[src/rtl/serial_m_of_n_checker_pkg.sv]
// Shared definitions for the serial M-of-N symbol checker.
package SerialMofNDefs;

    typedef logic bool_t;

    // HUNT: waiting for a sync; COLLECT: assembling symbols.
    typedef enum logic {
        HUNT    = 1'b0,
        COLLECT = 1'b1
    } state_t;

    localparam int DEF_N     = 5;
    localparam int DEF_M     = 2;
    localparam int DEF_CNT_W = 16;

endpackage

[src/rtl/serial_m_of_n_checker_sat_counter.sv]
// Saturating up-counter with synchronous clear.
// When clr and inc arrive in the same cycle, the clear is applied first,
// so the count becomes 1.
module sat_counter
    import SerialMofNDefs::*;
#(
    parameter int W = DEF_CNT_W
) (
    input  logic         clk,
    input  logic         reset_n,
    input  logic         inc,
    input  logic         clr,
    output logic [W-1:0] count
);

    // Count increments, hold at all-ones, clear-then-increment on collision.
    always_ff @(posedge clk or negedge reset_n) begin
        if (!reset_n) begin
            count <= '0;
        end else if (clr) begin
            count <= inc ? W'(1) : '0;
        end else if (inc && (count != '1)) begin
            count <= count + W'(1);
        end
    end

endmodule

[config.mk]
export PLATFORM = ihp-sg13g2
export DESIGN_NAME = sat_counter
export DESIGN_NICKNAME = d
export VERILOG_FILES = /design/src/rtl/serial_m_of_n_checker_pkg.sv /design/src/rtl/serial_m_of_n_checker_sat_counter.sv
export SDC_FILE = /design/constraint.sdc
export NUM_CORES = 1
export LEC_CHECK = 0
export ABC_AREA = 0
export BUFFER_PORTS_ARGS = -buffer_cell sg13g2_buf_2
export CORE_AREA = 18 18 81 84
export DETAILED_ROUTE_END_ITERATION = 10
export DIE_AREA = 0 0 99 102
export PLACE_DENSITY_LB_ADDON = 0.08
export SLEW_MARGIN = 20
export SYNTH_ARGS = -nofsm -noshare
export SYNTH_HDL_FRONTEND = slang
export SYNTH_SLANG_ARGS = --single-unit
[constraint.sdc]
create_clock -name clk -period 2.8 [get_ports clk]
set_clock_uncertainty 0.2 [all_clocks]
set_input_delay 0.14 -clock clk [delete_from_list [all_inputs] [get_ports clk]]
set_output_delay 0.14 -clock clk [all_outputs]
set_load 0.02 [all_outputs]
==> metrics.txt, run 1 <==
average size of a mapped cell=between 15 and 20 sq um; height of the die=between 100 and 150 microns; Fin. Hold Viols=0; # port buffers=19; slowest CP cell=dlygate4sd3_1; crit start category=input port; clk sinks=16; Setup WS post-layout=between 1 and 1.5 ns; Worst VDD drop=around 0.0013 V; CTS clk-pin slew, worst paths=approximately 0.050 ns; Worst Hold Class=reg -> reg; # DRC=0; Design Area, Final=1836 sq um; CTS tree=done; vias in the first global route=737; area growth from synthesis to layout=17.54%; Initial Util=about two fifths; fraction of layout cells with a size suffix above 1=21.77%; I/O Pins=20; CTS Buf Count=5; H-tree Lvls=2; R2R Path Start=count[7]$_DFFE_PN0P_; Root Buffer=buf_2; Area after DPL=about 1700 sq um; post-layout power=0.4203 mW; top cells by area, synth=dfrbpq_1 (50%), mux2_1 (8.1%), nor2_1 (7.0%), nand4_1 (4.2%), nand3_1 (4.1%); CP Cell Sequence=dlygate4sd3_1 > buf_2 > nand4_1 > nor4_2 > and3_1 > mux2_1; Final min period=1.491 ns; Slew Viols, Final=0; crit end category=flip-flop; CP Data Arrival Time=~1.4 ns; Via density=about 6; Final setup viols=0; Tot GR Track Use=under 10%; GRT overflow=0; run status=complete, no violations; first-pass GRT wire length=around 4700 microns; Regs by FF count=count: 16 flops; sequential share of the synthesized area=50.17%; fmax=between 0.6 and 0.7 GHz; Critical path origin=inc; Gate Count Post-Synth=95; max FFs per register=16; count of cell types in the netlist=23; critical path data required time=2.67 ns; Placer Congestion=0.4713; DR iter-0 viols=37; Max-slew headroom=88.68%; largest area contributor in the netlist=dfrbpq_1; period utilisation layout=between 50 and 60%; Vias=746; CTS resizes=0; post-DP HPWL=2242 microns; Final #Nets=130; # Taps=0; top fanout value on the critical path=6; Die Width=between 90 and 100 microns; Pleak=between 100 and 150 nW; most frequent cells in the layout=buf_2 (24), dfrbpq_1 (16), nor2_1 (15); FF/Latch Area=between 700 and 800 sq um; Core Box Area=about 4000 sq um; commonest non-fill, non-tap cell in the layout=buf_2; area of the multi-input gates=~720 sq um; Ys Warns=1; unrepaired setup endpoints after global routing=no; Worst-Margin Slew=0.2840 ns; Max-Cap Viols=0; largest register by flop count=count; Longest Clk Path Bufs=2; dpl ws=approximately 1.4 ns; CP peak stage delay=roughly 0.34 ns; Final ANT Viol Nets=0; router iterations before antenna repair=5; Synth Cell Area=around 1600 sq um; max-fanout violation count=0; DIE AREA=10100 sq um; row count=17; syn_nets=slightly below 100; final setup TNS=0 ns; WS Path Type=in -> reg; Pwr per Cell Area=228.9 nW/um^2; synthesis-stage register bit count=16; hold path startpoint=count[15]$_DFFE_PN0P_; hold_ws=0.1280 ns; Clock Latency Late Sink=approximately 0.18 ns; initial antenna violation count=0; fillers=about 260; Diodes inserted=0; post-synth top area share=between 50% and 60%; Routed WL=between 2000 and 3000 microns; WL per Instance=23.76 microns; largest net degree at the start of global routing=9
-- through the flow --
step           util (%)  cells
2_1_floorplan         -     95
3_3_place_gp      43.44    116
3_5_place_dp      43.44    116
4_1_cts           45.79    124
5_1_grt           45.79    124
6_report          45.79    124
-- worst max-delay path: cells and delay by family --
family,cells,cell delay [ns]
multiplexers,1,0.16
AND/OR/NAND/NOR,3,0.61
buffers and inverters,2,0.44
-- report_power, final --
group          total, mW  switching [mW]  internal (mW)
sequential         0.314         0.00299          0.311
combinational     0.0222          0.0134        0.00878
clock             0.0838          0.0485         0.0352
-- path summary, 6_finish.rpt --
check / to / cells past startpoint / slack [ns]
worst max-delay path: count[13]$_DFFE_PN0P_ / 6 / 1.31
worst min-delay path: count[15]$_DFFE_PN0P_ / 2 / 0.13
worst max register to register: count[13]$_DFFE_PN0P_ / 4 / 1.43
worst min register to register: count[15]$_DFFE_PN0P_ / 2 / 0.13
max in group asynchronous: count[12]$_DFFE_PN0P_ / 4 / 1.60
min in group asynchronous: count[7]$_DFFE_PN0P_ / 2 / 0.34
-- metal layers --
layer	part of all wire [%]	global-route usage, %	vias up	routed length [microns]
Metal1	-	-	404	-
Metal2	55	11.71	338	1632
Metal3	44	6.838	4	1292
Metal4	0.71	0	0	21
Metal5	0	0	-	0
-- final cells by class --
cell class                 instances  area share (%)
clock buffer                       5           2.470
inverter                           7           2.075
multi-input combinational         70           39.13
sequential                        16           42.69
timing repair buffer              26           13.64
-- cell families (layout without fill, tap and decap cells) --
logic type,Yosys count,count (layout),share of synthesized area (%)
buffers and inverters,9,38,3.833
AND/OR/NAND/NOR,53,53,31.71
flip-flops,16,16,50.17
AO/OA/AOI/OAI,10,10,6.156
multiplexers,7,7,8.130
-- Yosys cell counts --
cell and number:
inv_1 7, nor3_1 5, nor2_1 15, a21oi_1 5, and4_1 1, and3_1 1
nand2_2 1, nand4_1 6, a221oi_1 1, and2_1 1, o21ai_1 4, nor4_1 1
nor3_2 1, nand2_1 4, or4_1 1, nand3_1 7, buf_4 1, dfrbpq_1 16
nor2b_1 7, nor4_2 1, mux2_1 7, or2_1 1, buf_1 1
-- timing repair --
item / in CTS / in global routing
setup buffers: 0 / 0
hold endpoints to repair: 7 / 0
hold buffers: 3 / 0
No activity file was read; power rests on OpenSTA's default activity.
==> inputs of run 2 (changes only) <==
==> constraint.sdc (replaced) <==
create_clock -name clk -period 1.4 [get_ports clk]
set_clock_uncertainty 0.2 [all_clocks]
set_input_delay 0.07 -clock clk [delete_from_list [all_inputs] [get_ports clk]]
set_output_delay 0.07 -clock clk [all_outputs]
set_load 0.02 [all_outputs]
==> metrics.txt, run 2 (synthesis results as in run 1) <==
max FFs per register=16 (unchanged); Die Width=99 microns (unchanged); initial antenna violation count=0 (unchanged); Max-slew headroom=90.94% (+2.3 points); Pleak=137.6 nW (-2.5%); r2r worst-path depth=5 (+1); Worst Hold Class=in -> reg; Core Box Area=4010 sq um (unchanged); vias in the first global route=850 (+15%); post-DP HPWL=2271 microns (+1.3%); row count=17 (unchanged); fmax=a little under 0.8 GHz; Final ANT Viol Nets=0 (unchanged); Worst Hold End=count[3]$_DFFE_PN0P_; Final setup viols=0 (unchanged); # port buffers=19 (unchanged); fraction of layout cells with a size suffix above 1=22.56% (+0.78 points); Initial Util=38.96% (unchanged); critical path data required time=1.27 ns (-1.40 ns); Via density=6.008 (-0.14%); WS Path Type=reg -> reg; first-pass GRT wire length=4888 microns (+3.2%); dpl ws=0.09027 ns (-1.340 ns); H-tree Lvls=2 (unchanged); top fanout value on the critical path=5 (-1); Routed WL=2905 microns (-1.4%); Placer Congestion=0.4715 (about the same); wire length on Metal2=1519 microns (-6.9%); Setup WS post-layout=0.1070 ns (-1.202 ns); GRT overflow=0 (unchanged); Metal3 WL post-DR=1326 microns (+2.6%); # DRC=0 (unchanged); fillers=252 (-1.9%); hold path startpoint=inc; router iterations before antenna repair=4 (-1); clk sinks=16 (unchanged); most frequent cells in the layout=buf_2 (25), dfrbpq_1 (16), nor2_1 (14); Final #Nets=139 (+6.9%); Critical path origin=count[7]$_DFFE_PN0P_; Regs by FF count=count: 16 flops; RR Endpoint=count[13]$_DFFE_PN0P_; final setup TNS=0 ns (unchanged); Fin. Hold Viols=0 (unchanged); commonest non-fill, non-tap cell in the layout=buf_2; largest net degree at the start of global routing=9 (unchanged); crit start category=flip-flop; crit end category=flip-flop; CTS Buf Count=5 (unchanged); height of the die=102 microns (unchanged); Root Buffer=buf_2; Longest Clk Path Bufs=2 (unchanged); Pwr per Cell Area=437.4 nW/um^2 (+91%); unrepaired setup endpoints after global routing=no; Max-Cap Viols=0 (unchanged); max-fanout violation count=0 (unchanged); Worst-Margin Slew=0.2273 ns (-0.05669 ns); largest register by flop count=count; FF/Latch Area=783.8 sq um (unchanged); DR iter-0 viols=37 (unchanged); I/O Pins=20 (unchanged); R2R Setup Slk=0.11 ns (-1.32 ns); CTS clk-pin slew, worst paths=0.05 ns (about the same); CTS tree=done; Slew Viols, Final=0 (unchanged); Worst VDD drop=0.002439 V (+92%); Vias=799 (+7.1%); DIE AREA=10100 sq um (unchanged); Final min period=1.293 ns; Clock Latency Late Sink=0.18 ns (about the same); Metal4 WL post-DR=59 microns (+180%); area growth from synthesis to layout=23.11%; period utilisation layout=92.36%; area of the multi-input gates=722.1 sq um (+0.51%); run status=complete, no violations; # Taps=0 (unchanged); Tot GR Track Use=4.443% (-0.073 points); CP Data Arrival Time=1.16 ns (-0.20 ns); Hold Path Stages=4 (+2); R2R Path Start=count[7]$_DFFE_PN0P_; WL per Instance=21.84 microns (-8.1%); Diodes inserted=0 (unchanged)
run 2: cell count changes in the layout (fill, tap and decap cells not counted), sizes merged:
| cell | delta |
|---|---|
| buf | +8 |
| dlygate4sd3 | +1 |
run 2: metrics by stage:
stage          hold slack, ns  instance area [sq um]  util, %  total power, mW  instances
6_report              0.01188                   1923    47.96           0.8411        133
3_5_place_dp          0.04868                   1794    44.75           0.6797        123
3_3_place_gp          0.04949                   1794    44.75           0.6787        123
4_1_cts              0.005254                   1905    47.51           0.8463        132
5_1_grt              0.009994                   1923    47.96           0.8732        133
2_1_floorplan        -0.03299                   1562        -           0.6568         95
run 2: final cells by class:
class                           count  share of cell area (%)
Multi-Input combinational cell     70                   37.55
Inverter                            7                   1.981
Sequential cell                    16                   40.75
Timing Repair Buffer               35                   17.36
Clock buffer                        5                   2.358
run 2: worst max-delay path, stage by stage, from the launching register on:
cell and delay, ns:
dfrbpq_1 0.22, nand3_1 0.11, buf_4 0.10, nor4_2 0.20
and3_1 0.19, mux2_1 0.16
run 2: power breakdown:
group,internal (mW),switching [mW],total [mW]
clock,0.0704,0.0926,0.163
combinational,0.0214,0.0309,0.0523
sequential,0.623,0.00294,0.626
total,0.714,0.127,0.841
run 2: what timing repair did:
action / CTS / global route
endpoints found under the hold margin: 4 / 0
setup buffers: 0 / 1
gates resized for setup: 0 / 1
hold buffers: 4 / 0
setup endpoints to repair: 0 / 2
run 2: worst max-delay path by stage:
stage	endpoint	slack (ns)	cells after the start
floorplan	count[13]$_DFFE_PN0P_	0.09	4
global placement	count[13]$_DFFE_PN0P_	0.12	4
detailed placement	count[13]$_DFFE_PN0P_	0.09	4
CTS	count[13]$_DFFE_PN0P_	0.08	4
global route	count[4]$_DFFE_PN0P_	0.03	5
finish	count[13]$_DFFE_PN0P_	0.11	5
run 2: per-layer routing:
| metal | GRT usage, % | part of all wire [%] |
|---|---|---|
| Metal2 | 10.95 | 52 |
| Metal3 | 7.172 | 46 |
| Metal4 | 0 | 2.0 |
| Metal5 | 0 | 0 |
